**src/rtl/p2b_counter.sv**
```systemverilog
// p2b_counter: pulse-stream to binary converter.
// Counts ones on pulsed_in over a window of 2^WINDOW_LOG2 cycles and presents
// the count scaled to WIDTH bits, with a one-cycle valid strobe.
//
// state | meaning
// ------+------------------------------------------------------------
// IDLE  | waiting for start; pulsed_in ignored; outputs hold last result
// COUNT | sampling pulsed_in, one sample per edge, N samples per window
module p2b_counter #(
    parameter int WIDTH       = 16,
    parameter int WINDOW_LOG2 = 16
) (
    input  logic                   clk,
    input  logic                   rst_n,
    input  logic                   start,
    input  logic                   cont,
    input  logic                   abort,
    input  logic                   pulsed_in,
    output logic                   busy,
    output logic [WIDTH-1:0]       binary_out,
    output logic                   valid,
    output logic [WINDOW_LOG2:0]   count_raw
);

    localparam int SHIFT = WIDTH - WINDOW_LOG2;

    generate
        if (WINDOW_LOG2 < 1 || WINDOW_LOG2 > WIDTH) begin : g_bad_window
            $error("p2b_counter: WINDOW_LOG2 must be in 1..WIDTH");
        end
    endgenerate

    typedef enum logic {
        IDLE  = 1'b0,
        COUNT = 1'b1
    } state_t;

    state_t                 state;
    state_t                 state_nxt;
    logic [WINDOW_LOG2-1:0] win_cnt;
    logic [WINDOW_LOG2:0]   ones_cnt;
    logic                   last_sample;
    logic [WINDOW_LOG2:0]   total;
    logic [WIDTH-1:0]       scaled;

    // The final sample is folded in combinationally so it lands in this window.
    assign last_sample = (state == COUNT) && (win_cnt == {WINDOW_LOG2{1'b1}});
    assign total       = ones_cnt + (WINDOW_LOG2 + 1)'(pulsed_in);
    assign busy        = (state == COUNT);

    // Scale to WIDTH bits; a full window (total == N) cannot be represented, so it saturates.
    always_comb begin
        scaled = WIDTH'(total[WINDOW_LOG2-1:0]) << SHIFT;
        if (total[WINDOW_LOG2]) begin
            scaled = {WIDTH{1'b1}};
        end
    end

    // State register.
    always_ff @(posedge clk or negedge rst_n) begin
        if (!rst_n) begin
            state <= IDLE;
        end else begin
            state <= state_nxt;
        end
    end

    // Next-state: abort dominates both start and window completion.
    always_comb begin
        state_nxt = state;
        case (state)
            IDLE: begin
                if (start && !abort) begin
                    state_nxt = COUNT;
                end
            end
            COUNT: begin
                if (abort) begin
                    state_nxt = IDLE;
                end else if (last_sample && !cont) begin
                    state_nxt = IDLE;
                end
            end
            default: state_nxt = IDLE;
        endcase
    end

    // Window and ones counters; cleared while idle, on abort and at each window end.
    always_ff @(posedge clk or negedge rst_n) begin
        if (!rst_n) begin
            win_cnt  <= '0;
            ones_cnt <= '0;
        end else if (state != COUNT || abort || last_sample) begin
            win_cnt  <= '0;
            ones_cnt <= '0;
        end else begin
            win_cnt  <= win_cnt + 1'b1;
            ones_cnt <= total;
        end
    end

    // Result registers and valid strobe; only an unaborted completion updates them.
    always_ff @(posedge clk or negedge rst_n) begin
        if (!rst_n) begin
            valid      <= 1'b0;
            binary_out <= '0;
            count_raw  <= '0;
        end else begin
            valid <= last_sample && !abort;
            if (last_sample && !abort) begin
                binary_out <= scaled;
                count_raw  <= total;
            end
        end
    end

endmodule

```
**config.mk**
```make
export PLATFORM = asap7
export DESIGN_NAME = p2b_counter
export DESIGN_NICKNAME = d
export VERILOG_FILES = /design/src/rtl/p2b_counter.sv
export SDC_FILE = /design/constraint.sdc
export NUM_CORES = 1
export LEC_CHECK = 0
export BUFFER_PORTS_ARGS = -buffer_cell BUFx2_ASAP7_75t_R
export CELL_PAD_IN_SITES_DETAIL_PLACEMENT = 1
export CELL_PAD_IN_SITES_GLOBAL_PLACEMENT = 1
export CORE_ASPECT_RATIO = 0.75
export CORE_MARGIN = 1
export CORE_UTILIZATION = 52
export CORNER = TC
export CTS_BUF_LIST = BUFx16f_ASAP7_75t_R
export DETAILED_ROUTE_END_ITERATION = 6
export PLACE_DENSITY = 0.95
export SYNTH_ARGS = -nofsm -noshare
export SYNTH_HDL_FRONTEND = slang
export SYNTH_SLANG_ARGS = --single-unit
```
**constraint.sdc**
```tcl
# times in ps, capacitances in fF
create_clock -name clk -period 500 [get_ports clk]
set_input_delay 25 -clock clk [delete_from_list [all_inputs] [get_ports clk]]
set_output_delay 25 -clock clk [all_outputs]
set_load 0.5 [all_outputs]
```
======== Word-level counts from Yosys, hierarchy flattened ========
Cells that the tools add are included.
storage, ports and cells
  register bits ........................... 68
  input bits .............................. 6
  output and inout bits ................... 35
  word-level logic and storage cells ...... 25
cells by class
  $add $sub $neg .......................... 2
  equal/unequal tests ..................... 1
  muxes and demuxes ....................... 7
  bitwise gates (word level) .............. 1
  reductions and logical operators ........ 8
operators with widths
  operator               count
  $mux 16                2
  $add 17x1->17          1
  $mux 17                1
  $add 16x1->16 const B  1
  $eq 16x16->1 const B   1
  $logic_and 1x1->1      4
  $mux 1                 3
  $logic_not 1->1        2
  $logic_or 1x1->1       2
  $pmux 1 s2             1
  $not 1->1              1

======== Logic depth before layout (Yosys ltp) ========
Gate-level depths: netlist (run 1).
  depth in word-level cells ............... 6
  depth in mapped cells ................... 9
  mapped depth without buffers ............ 6

======== Least setup slack after synthesis (run 1) ========
OpenSTA, ideal clock, no wires.
  path type ............................... reg-to-reg
  from .................................... reg win_cnt[0]
  to ...................................... reg binary_out[0]
  setup time .............................. 28.5 ps
  data arrival time ....................... 316.5 ps
  data required time ...................... 471.5 ps
  path slack .............................. 155.0 ps
  cell stages (with the launch flop) ...... 9
  path buffers ............................ 4
  clock period less this slack ............ 345.0 ps
  cells stage by stage .................... DFFASRHQNx1 > OR5x1 > OR4x1 > BUFx6f > OR3x1 > BUFx6f > BUFx12f > BUFx12f > AOI22x1
on the way
  word-level cells in the longest chain between the ends .. 3
ends and longest elaborated chain
  what                      line  text
  start: declaration        40    logic [WINDOW_LOG2-1:0] win_cnt;
  start signal: assignment  97    win_cnt <= win_cnt + 1'b1;
  $eq 16x16->1              47    assign last_sample = (state == COUNT) && (win_cnt == {WINDOW_LOG2{1'b1}});
  $logic_and 1x1->1         47
  $logic_and 1x1->1         110   if (last_sample && !abort) begin
  end signal: assignment    111   binary_out <= scaled;
  end: declaration          20    output logic [WIDTH-1:0] binary_out,
Every way passes these cells.
A chain may end at the register's enable or synchronous reset.

======== Worst setup path after layout (run 1) ========
  from .................................... reg win_cnt[0]
  to ...................................... reg binary_out[13]
Same word-level chain as after synthesis.

==> results.md, run 1 <==
- CP Capture Type: flop
- Die Span X: ~13 um
- Largest net degree at the start of global routing: 45
- Critical Path Max Stage Delay: between 80 and 90 ps
- Setup crit start kind: flop
- Post-layout nets: about 400
- Slew Limit Fails: 0
- Clock Tree Buf Depth: 2
- Row count: 30
- Status: finished, final reports clean
- Root buffer cell: BUFx16f
- DR vias: 3124
- Worst reg2reg startpoint: win_cnt[0]
- Crit share post-route: between 80% and 90%
- CTS H-tree lvls: 3
- Share of layout cells above drive strength 1: 27.4%
- IO Port Bufs: 40
- Drt first pass iters: 3
- M4 wire len: between 70 and 80 um
- Syn-to-layout area delta: 19.7%
- CTS clk-pin slew, worst paths: a little over 10 ps
- Ys flop type: DFFASRHQNx1
- Cells after synthesis: between 200 and 300
- Final hold vios: 0
- Placed wire-length estimate: approximately 650 um
- Multi-input logic area: roughly 19 um^2
- Post-Syn Area: roughly 48 um^2
- Pleak: 0.0410 uW
- Fmax: roughly 2.3 GHz
- Post-DR wirelength/cell: 2.11 um
- # hold bufs at CTS: 0
- Syn Area/Cell: ~0.17 um^2
- Slew HR: a little over a third
- FFs w/ async S/R, synth: 100%
- Slew @ Worst Pin: between 200 and 250 ps
- WL M2: ~350 um
- Global placement routability congestion: ~0.52
- Worst-case clock skew: about 4.1 ps
- Starting density of the core: between 50% and 60%
- Non-Filler Instances: roughly 460
- Synth cell types: 25
- Crit-path max FO: 17
- Die Y: about 10 um
- # DRC: 0
- CTS tree: built
- Placed cell count: 445
- First-pass GRT wire length: 1.57 mm
- Routed Antenna Nets: 0
- Yosys warning count: 1
- Register area: around 26 um^2
- Final setup viols: 0
- Clock sinks: approximately 70
- RSZ-0062 raised after global routing: false
- Worst path cell trace: OR5x1 > OR4x1 > OR3x1 > BUFx3 > NAND2x1 > OA31x2
- Most frequent cells in the layout: DFFASRHQNx1 (68), TIEHIx1 (68), BUFx2 (40)
- Worst R2R End: binary_out[13]
- R2r worst-path depth: 6
- Vias in the first global route: approximately 3000
- Max layer used: M5
- Slowest CP cell: OR3x1
- Sequential fraction of the synthesis area: 53.4%
- ANT cells: 0
- Wirelength, routed: about 1000 um
- Crit path launch: win_cnt[0]
- Clock latency on the worst-skew pair: about 47 ps
- Postcts setup bufs: 0
- GRT Overall Usage: between 9 and 10%
- WL M3: around 530 um
- Yosys reg bits: 68
- Critical Setup Path Class: flop to flop
- Period minus WS final: ~430 ps
- Iteration-0 DRC Markers: 118
- Die area: 136 um^2
- Core ar.: ~90 um^2
- Total CTS buffers: 9
- PD cells: roughly 5800 nW/um^2
- CP Data Required Time: around 530 ps
- VDD IR-drop max: 0.00336 V
- Crit path max-delay family: simple AND/OR/NAND/NOR gates
- Setup TNS: 0 ps
- PostCTS Resize Cnt: 0
- Max Cap Viol: 0
- R2r setup slk: roughly 70 ps
- Layout fillers: approximately 630
- Crit path DAT: 458 ps
- Worst path buffer plus inverter count: 1
- Hold WC Path Type: primary input to async pin
- Vias per std cell: slightly below 7
- GRT overflow: 0
- Top Ports: slightly above 40
[power breakdown]
group	switching, uW	total [uW]	internal (uW)
combinational	13.2	21.5	8.30
sequential	3.13	118	115
clock	70.7	197	127
total	87.0	337	250
[area by class of cell]
class / instances / share of cell area, %
clock buffers: 9 / 4.99
multi-input cells: 168 / 32.9
tie cells: 68 / 5.15
flip-flops and latches: 68 / 44.6
well taps: 60 / 3.03
inverters: 38 / 2.98
clock inverters: 7 / 0.757
repair buffers: 43 / 5.60
[worst max path at each step]
stage                                end  slack (ps)  depth (start not counted)
after CTS                 binary_out[13]          71                          6
after floorplan            binary_out[0]         155                          8
after global placement    binary_out[10]          92                          6
after global routing      binary_out[13]          58                          6
after detailed placement  binary_out[10]          80                          6
final                     binary_out[13]          70                          6
[state kept, by name, indices dropped and copies added, names as in the netlist]
register and count:
win_cnt 16, busy 1, count_raw 17, valid 1, binary_out 16, ones_cnt 17
[stage by stage]
| stage | hold WS [ps] | setup slack, ps | area, um^2 | power, uW | utilization (%) |
|---|---|---|---|---|---|
| after floorplan | 3.84 | 155 | 51.2 | 131 | - |
| after global placement | 57.0 | 92.5 | 54.5 | 140 | 60.7 |
| after detailed placement | 57.8 | 79.8 | 54.5 | 141 | 60.7 |
| after CTS | 10.7 | 71.1 | 57.8 | 338 | 64.5 |
| after global routing | 8.35 | 57.9 | 57.8 | 346 | 64.5 |
| final | 5.85 | 69.8 | 57.8 | 337 | 64.5 |
[layer usage]
layer	up-vias	track usage, %
M6	0	0
M1	1116	-
M7	-	0
M2	1795	19.5
M4	30	2.35
M3	183	19.5
M5	0	2.47
[synth_stat cells, types with 4 or more instances]
cell	instances	area share, %
OAI21x1	6	1.4
OR2x2	4	0.72
AOI21x1	11	2.7
NOR2x1	9	1.6
BUFx2	5	0.75
AND3x1	21	3.8
OR4x1	12	2.5
OR3x1	13	2.4
XOR2x2	10	3.3
INVx1	37	3.4
OR5x1	6	1.4
AO21x1	8	1.4
BUFx6f	4	1.2
NAND2x1	14	2.5
OA31x2	8	3.6
AOI22x1	11	3.3
NOR3x1	7	2.3
DFFASRHQNx1	68	53
XNOR2x2	6	2.0
AND2x2	17	3.1
[kinds of logic (layout without fill, tap and decap cells)]
logic type | after synthesis | after routing | share of synthesized area [%]
compound gates | 49 | 49 | 13.6
xor+xnor | 16 | 16 | 5.31
buf+inv | 50 | 97 | 7.16
flops | 68 | 68 | 53.4
other cells | 1 | 68 | 0.0906
simple gates | 103 | 103 | 20.4
No activity file was read; power rests on OpenSTA's default activity.
==> run 2, diff against run 1 <==
GPL_TIMING_DRIVEN = 0   (was not set)
SETUP_SLACK_MARGIN = 15.0   (was not set)
==> results.md, run 2 (synthesized netlist as in run 1, its figures left out) <==
- Largest net degree at the start of global routing: 69 (was 45)
- WL M3: 509 um (was 525 um)
- Worst path cell trace: OR5x1 > OR4x1 > BUFx6f > OR3x1 > BUFx6f > BUFx12f > BUFx6f > AOI21x1 (was OR5x1 > OR4x1 > OR3x1 > BUFx3 > NAND2x1 > OA31x2)
- VDD IR-drop max: 0.00372 V (was 0.00336 V)
- WL M2: 361 um (was 346 um)
- ANT cells: 0 (unchanged)
- IO Port Bufs: 40 (unchanged)
- Crit path max-delay family: simple AND/OR/NAND/NOR gates (unchanged)
- Setup crit start kind: flop (unchanged)
- Crit-path max FO: 10 (was 17)
- RSZ-0062 raised after global routing: false (unchanged)
- Iteration-0 DRC Markers: 58 (was 118)
- Worst reg2reg startpoint: win_cnt[0] (unchanged)
- Post-layout nets: 414 (was 402)
- Most frequent cells in the layout: DFFASRHQNx1 (68), TIEHIx1 (68), BUFx2 (46) (was DFFASRHQNx1 (68), TIEHIx1 (68), BUFx2 (40))
- R2r worst-path depth: 8 (was 6)
- PostCTS Resize Cnt: 0 (unchanged)
- Core ar.: 89.7 um^2 (unchanged)
- PD cells: 5650 nW/um^2 (was 5820 nW/um^2)
- Critical Path Max Stage Delay: 75 ps (was 82 ps)
- Wirelength, routed: 963 um (was 974 um)
- Crit path launch: win_cnt[0] (unchanged)
- Syn-to-layout area delta: 23.9% (was 19.7%)
- Post-DR wirelength/cell: 2.04 um (was 2.11 um)
- GRT overflow: 0 (unchanged)
- Clock latency on the worst-skew pair: 47 ps (about the same)
- Worst R2R End: count_raw[11] (was binary_out[13])
- Fin util: 66.7% (was 64.5%)
- Pleak: 0.0459 uW (was 0.0410 uW)
- CP Capture Type: flop (unchanged)
- Crit share post-route: 73.5% (was 86.0%)
- Worst path buffer plus inverter count: 4 (was 1)
- Status: finished, final reports clean (unchanged)
- # DRC: 0 (unchanged)
- Most used cell, CP: BUFx6f
- Setup TNS: 0 ps (unchanged)
- Total CTS buffers: 9 (unchanged)
- Starting density of the core: 53.9% (unchanged)
- CP Data Required Time: 525 ps (was 528 ps)
- Die Y: 10.3 um (unchanged)
- CTS H-tree lvls: 3 (unchanged)
- M4 wire len: 60 um (was 78 um)
- CTS tree: built (unchanged)
- Period minus WS final: 368 ps (was 430 ps)
- Worst-case clock skew: 3.90 ps (was 4.15 ps)
- Postcts setup bufs: 0 (unchanged)
- Hold WC Path Type: primary input to async pin (unchanged)
- Root buffer cell: BUFx16f (unchanged)
- R2r setup slk: 132 ps (was 70 ps)
- Row count: 30 (unchanged)
- Slew Limit Fails: 0 (unchanged)
- Placed wire-length estimate: 665 um (was 651 um)
- First-pass GRT wire length: 1.49 mm (was 1.57 mm)
- Share of layout cells above drive strength 1: 29.3% (was 27.4%)
- Fmax: 2.72 GHz (was 2.32 GHz)
- Die area: 136 um^2 (unchanged)
- Clock sinks: 68 (unchanged)
- Drt first pass iters: 3 (unchanged)
- Levels on crit path: 8 (was 6)
- Max Cap Viol: 0 (unchanged)
- Vias per std cell: 6.67 (was 6.78)
- Largest regs: count_raw x17, ones_cnt x17 (unchanged)
- DR vias: 3154 (was 3124)
- # hold bufs at CTS: 0 (unchanged)
- Die Span X: 13.1 um (unchanged)
- Final setup margin: 132 ps (was 69.8 ps)
- Slew HR: 69.3% (was 35.9%)
- Clock Tree Buf Depth: 2 (unchanged)
- Final setup viols: 0 (unchanged)
- Crit path to: count_raw[11] (was binary_out[13])
- Critical Setup Path Class: flop to flop (unchanged)
- Global placement routability congestion: 0.540 (was 0.523)
- Place WS: 134 ps (was 79.8 ps)
- Slew @ Worst Pin: 98.2 ps (was 205 ps)
- Top Ports: 41 (unchanged)
- GRT Overall Usage: 8.56% (was 9.04%)
- Slowest CP cell: DFFASRHQNx1 (was OR3x1)
- Layout fillers: 633 (was 626)
- Vias in the first global route: 2994 (was 3023)
- Final hold vios: 0 (unchanged)
- Crit path DAT: 393 ps (was 458 ps)
- Routed Antenna Nets: 0 (unchanged)
- CTS clk-pin slew, worst paths: 10 ps (about the same)
## run 2: changes by cell type in the layout (fill, tap and decap cells not counted)
cell,before,now
BUFx12,0,1
BUFx6f,1,4
INVx2,5,4
BUFx2,40,46
INVx1,37,38
BUFx16f,9,10
BUFx3,2,0
BUFx12f,0,3
## run 2: worst min-delay path by stage
stage,to,slack (ps),cells after the start
after floorplan,binary_out[0],4,0
after CTS,busy,10,2
after detailed placement,binary_out[6],57,1
final,count_raw[11],7,2
after global placement,binary_out[1],57,1
after global routing,ones_cnt[8],9,2
## run 2: routing by layer
metal | vias to the layer above | part of all wire [%] | track usage, %
M7 | - | 0 | 0
M6 | 0 | 0 | 0
M5 | 0 | 3.2 | 2.47
M4 | 37 | 6.2 | 3.18
M3 | 142 | 53 | 17.3
M2 | 1835 | 37 | 18.9
M1 | 1140 | - | -
## run 2: stage by stage
stage / hold WS, ps / total power, uW / area, um^2 / cells
global route: 8.69 / 347 / 59.8 / 473
CTS: 10.3 / 338 / 59.2 / 470
finish: 7.49 / 338 / 59.8 / 473
detailed placement: 57.3 / 141 / 55.9 / 454
floorplan: 3.84 / 131 / 51.2 / 354
global placement: 56.8 / 140 / 55.9 / 454
## run 2: power breakdown
part           switching [uW]  internal, uW
Clock                    70.6           127
Sequential               3.01           115
Combinational            13.2          9.65
Total                    86.8           251
## run 2: layout make-up
cell class                      instances  area [um^2]  area share [%]
Clock inverter                          7        0.423           0.707
Tap cell                               60         1.75            2.92
Sequential cell                        68         25.8            43.1
Timing Repair Buffer                   43         3.54            5.92
Tie cell                               68         2.97            4.97
Multi-Input combinational cell        168         19.0            31.8
Buffer                                 12         1.74            2.90
Inverter                               38         1.72            2.88
Clock buffer                            9         2.89            4.83
==> run 3, diff against run 2 <==
CORE_UTILIZATION = 44   (was 52)
PLACE_DENSITY = 0.9   (was 0.95)
clock period = 300 ps   (was 500 ps; I/O delays follow)
==> results.md, run 3 (synthesized netlist as in run 1, its figures left out) <==
- Max Cap Viol: 0 (unchanged)
- # DRC: 0 (unchanged)
- Worst-case clock skew: 3.22 ps (was 3.90 ps)
- Total CTS buffers: 9 (unchanged)
- CP Data Required Time: 327 ps (was 525 ps)
- Combinational share of power: 7.5% (was 6.8%)
- Die area: 156 um^2 (was 136 um^2)
- Clock power share: 57.5% (was 58.4%)
- First-pass GRT wire length: 1.58 mm (was 1.49 mm)
- Vias per std cell: 6.42 (was 6.67)
- Root buffer cell: BUFx16f (unchanged)
- Crit share post-route: 105% (was 73.5%)
- Register area: 25.8 um^2 (unchanged)
- Critical Path Max Stage Delay: 59 ps (was 75 ps)
- M4 wire len: 76 um (was 60 um)
- Clock Tree Buf Depth: 2 (unchanged)
- Non-Filler Instances: 514 (was 473)
- Sw Share: 25.2% (was 25.7%)
- Period minus WS final: 316 ps (was 368 ps)
- Clock sinks: 68 (unchanged)
- Placed wire-length estimate: 670 um (was 665 um)
- Status: complete, but fails checks (was finished, final reports clean)
- Most frequent cells in the layout: DFFASRHQNx1 (68), TIEHIx1 (68), BUFx2 (45) (was DFFASRHQNx1 (68), TIEHIx1 (68), BUFx2 (46))
- Share of layout cells above drive strength 1: 35.5% (was 29.3%)
- PD cells: 8660 nW/um^2 (was 5650 nW/um^2)
- Most used cell, CP: BUFx6f (unchanged)
- ANT cells: 0 (unchanged)
- Slowest CP cell: DFFASRHQNx1 (unchanged)
- Largest regs: count_raw x17, ones_cnt x17 (unchanged)
- Iteration-0 DRC Markers: 37 (was 58)
- Max layer used: M5 (unchanged)
- Crit-path max FO: 6 (was 10)
- WL M3: 567 um (was 509 um)
- Slew @ Worst Pin: 82.8 ps (was 98.2 ps)
- Multi-input logic area: 19.3 um^2 (was 19.0 um^2)
- Failing checks: setup timing
- P_int: 418 uW (was 251 uW)
- Global placement routability congestion: 0.540 (unchanged)
- Worst path buffer plus inverter count: 3 (was 4)
- VDD IR-drop max: 0.00348 V (was 0.00372 V)
- Setup crit start kind: flop (unchanged)
- Syn-to-layout area delta: 33.6% (was 23.9%)
- DR vias: 3301 (was 3154)
- Total Power: 559 uW (was 338 uW)
- Final hold vios: 0 (unchanged)
- Routed Antenna Nets: 0 (unchanged)
- Pleak: 0.0575 uW (was 0.0459 uW)
- Starting density of the core: 45.0% (was 53.9%)
- Slew HR: 74.1% (was 69.3%)
- Seq pwr share: 35.1% (was 34.8%)
- Largest net degree at the start of global routing: 69 (unchanged)
- Final setup margin: -15.7 ps (was 132 ps)
- Net switching power figure: 141 uW (was 86.8 uW)
- Wirelength, routed: 1.06 mm (was 963 um)
- Slew Limit Fails: 0 (unchanged)
- Critical Setup Path Class: flop to flop (unchanged)
- GRT Overall Usage: 8.08% (was 8.56%)
- CTS H-tree lvls: 3 (unchanged)
- IO Port Bufs: 40 (unchanged)
- WL M2: 387 um (was 361 um)
- RSZ-0062 raised after global routing: true (was false)
- Top Ports: 41 (unchanged)
- CTS tree: built (unchanged)
- Layout fillers: 715 (was 633)
- Worst path cell trace: OR5x1 > OR4x1 > BUFx6f > OR3x1 > BUFx6f > BUFx12f > NAND2x2 > OA31x2 (was OR5x1 > OR4x1 > BUFx6f > OR3x1 > BUFx6f > BUFx12f > BUFx6f > AOI21x1)
- Die Span X: 14.1 um (was 13.1 um)
- Crit path DAT: 342 ps (was 393 ps)
- Fmax: 3.17 GHz (was 2.72 GHz)
- Final setup viols: 60 (was 0)
- Die Y: 11.1 um (was 10.3 um)
- CP Capture Type: flop (unchanged)
- Hold WC Path Type: primary input to async pin (unchanged)
- Drt first pass iters: 3 (unchanged)
- Clock latency on the worst-skew pair: 46 ps (was 47 ps)
- Post-DR wirelength/cell: 2.05 um (was 2.04 um)
- Vias in the first global route: 3097 (was 2994)
- Row count: 33 (was 30)
- Core ar.: 107 um^2 (was 89.7 um^2)
- Crit path max-delay family: simple AND/OR/NAND/NOR gates (unchanged)
- Placed cell count: 460 (was 454)
- GRT overflow: 0 (unchanged)
- CTS clk-pin slew, worst paths: 10 ps (about the same)
- Post-layout nets: 451 (was 414)
run 3: cell types whose count changed in the layout (fill, tap and decap cells not counted), moves of 2 or more:
cell     change
AND2x2       -2
NAND2x1      -2
INVx3        -2
NAND2x2      +2
AND2x4       +2
BUFx3       +26
BUFx12f      +4
BUFx6f       +9
run 3: path summary, 6_finish.rpt:
check / startpoint / endpoint / slack, ps / cells past startpoint
min in group clk: abort / busy / 12 / 3
min: rst_n / ones_cnt[6] / 3 / 3
max in group asynchronous: rst_n / count_raw[15] / 242 / 4
min reg2reg: binary_out[11] / binary_out[11] / 57 / 1
max: win_cnt[3] / binary_out[13] / -16 / 8
max reg2reg: win_cnt[3] / binary_out[13] / -16 / 8
run 3: metal layers:
layer / up-vias / global-route usage, %
M4: 32 / 2.57
M2: 1904 / 17.0
M6: 0 / 0
M5: 0 / 2.10
M7: - / 0
M1: 1212 / -
M3: 153 / 17.6
run 3: layout make-up:
| class | instances | area share (%) |
|---|---|---|
| clock buffers | 9 | 4.47 |
| inverters | 38 | 2.67 |
| plain buffers | 12 | 3.21 |
| multi-input cells | 168 | 30.0 |
| well taps | 66 | 2.98 |
| tie cells | 68 | 4.61 |
| clock inverters | 5 | 0.429 |
| repair buffers | 80 | 11.7 |
| flip-flops and latches | 68 | 40.0 |
run 3: what timing repair did:
item,in CTS,in global routing
endpoints found under the setup margin,64,64
hold endpoints to repair,0,21
hold buffers,0,3
setup buffers,16,13
pin swaps,10,7
gates resized for setup,19,15
gates cloned,3,3
run 3: power groups by stage:
stage / registers (uW) / clock network (uW) / logic [uW]
3_3_place_gp: 199 / 0 / 34.9
6_report: 196 / 321 / 41.6
2_1_floorplan: 198 / 0 / 20.8
5_1_grt: 196 / 332 / 44.4
3_5_place_dp: 199 / 0 / 35.6
4_1_cts: 196 / 322 / 36.8
run 3: worst min-delay path: stages:
cell	delay (ps)
BUFx2	13
BUFx2	21
BUFx16f	25
run 3: stage by stage:
step | setup WS [ps] | area (um^2) | hold WS (ps) | utilization, % | setup TNS (ps)
after floorplan | -36.3 | 51.3 | -6.16 | - | -965
after global placement | -54.7 | 56.2 | 50.1 | 52.4 | -1750
after detailed placement | -60.9 | 56.2 | 50.8 | 52.4 | -2054
after CTS | -18.0 | 61.9 | 0.0503 | 57.7 | -511
after global routing | -24.7 | 64.5 | 3.56 | 60.1 | -989
final | -15.7 | 64.5 | 2.87 | 60.1 | -488
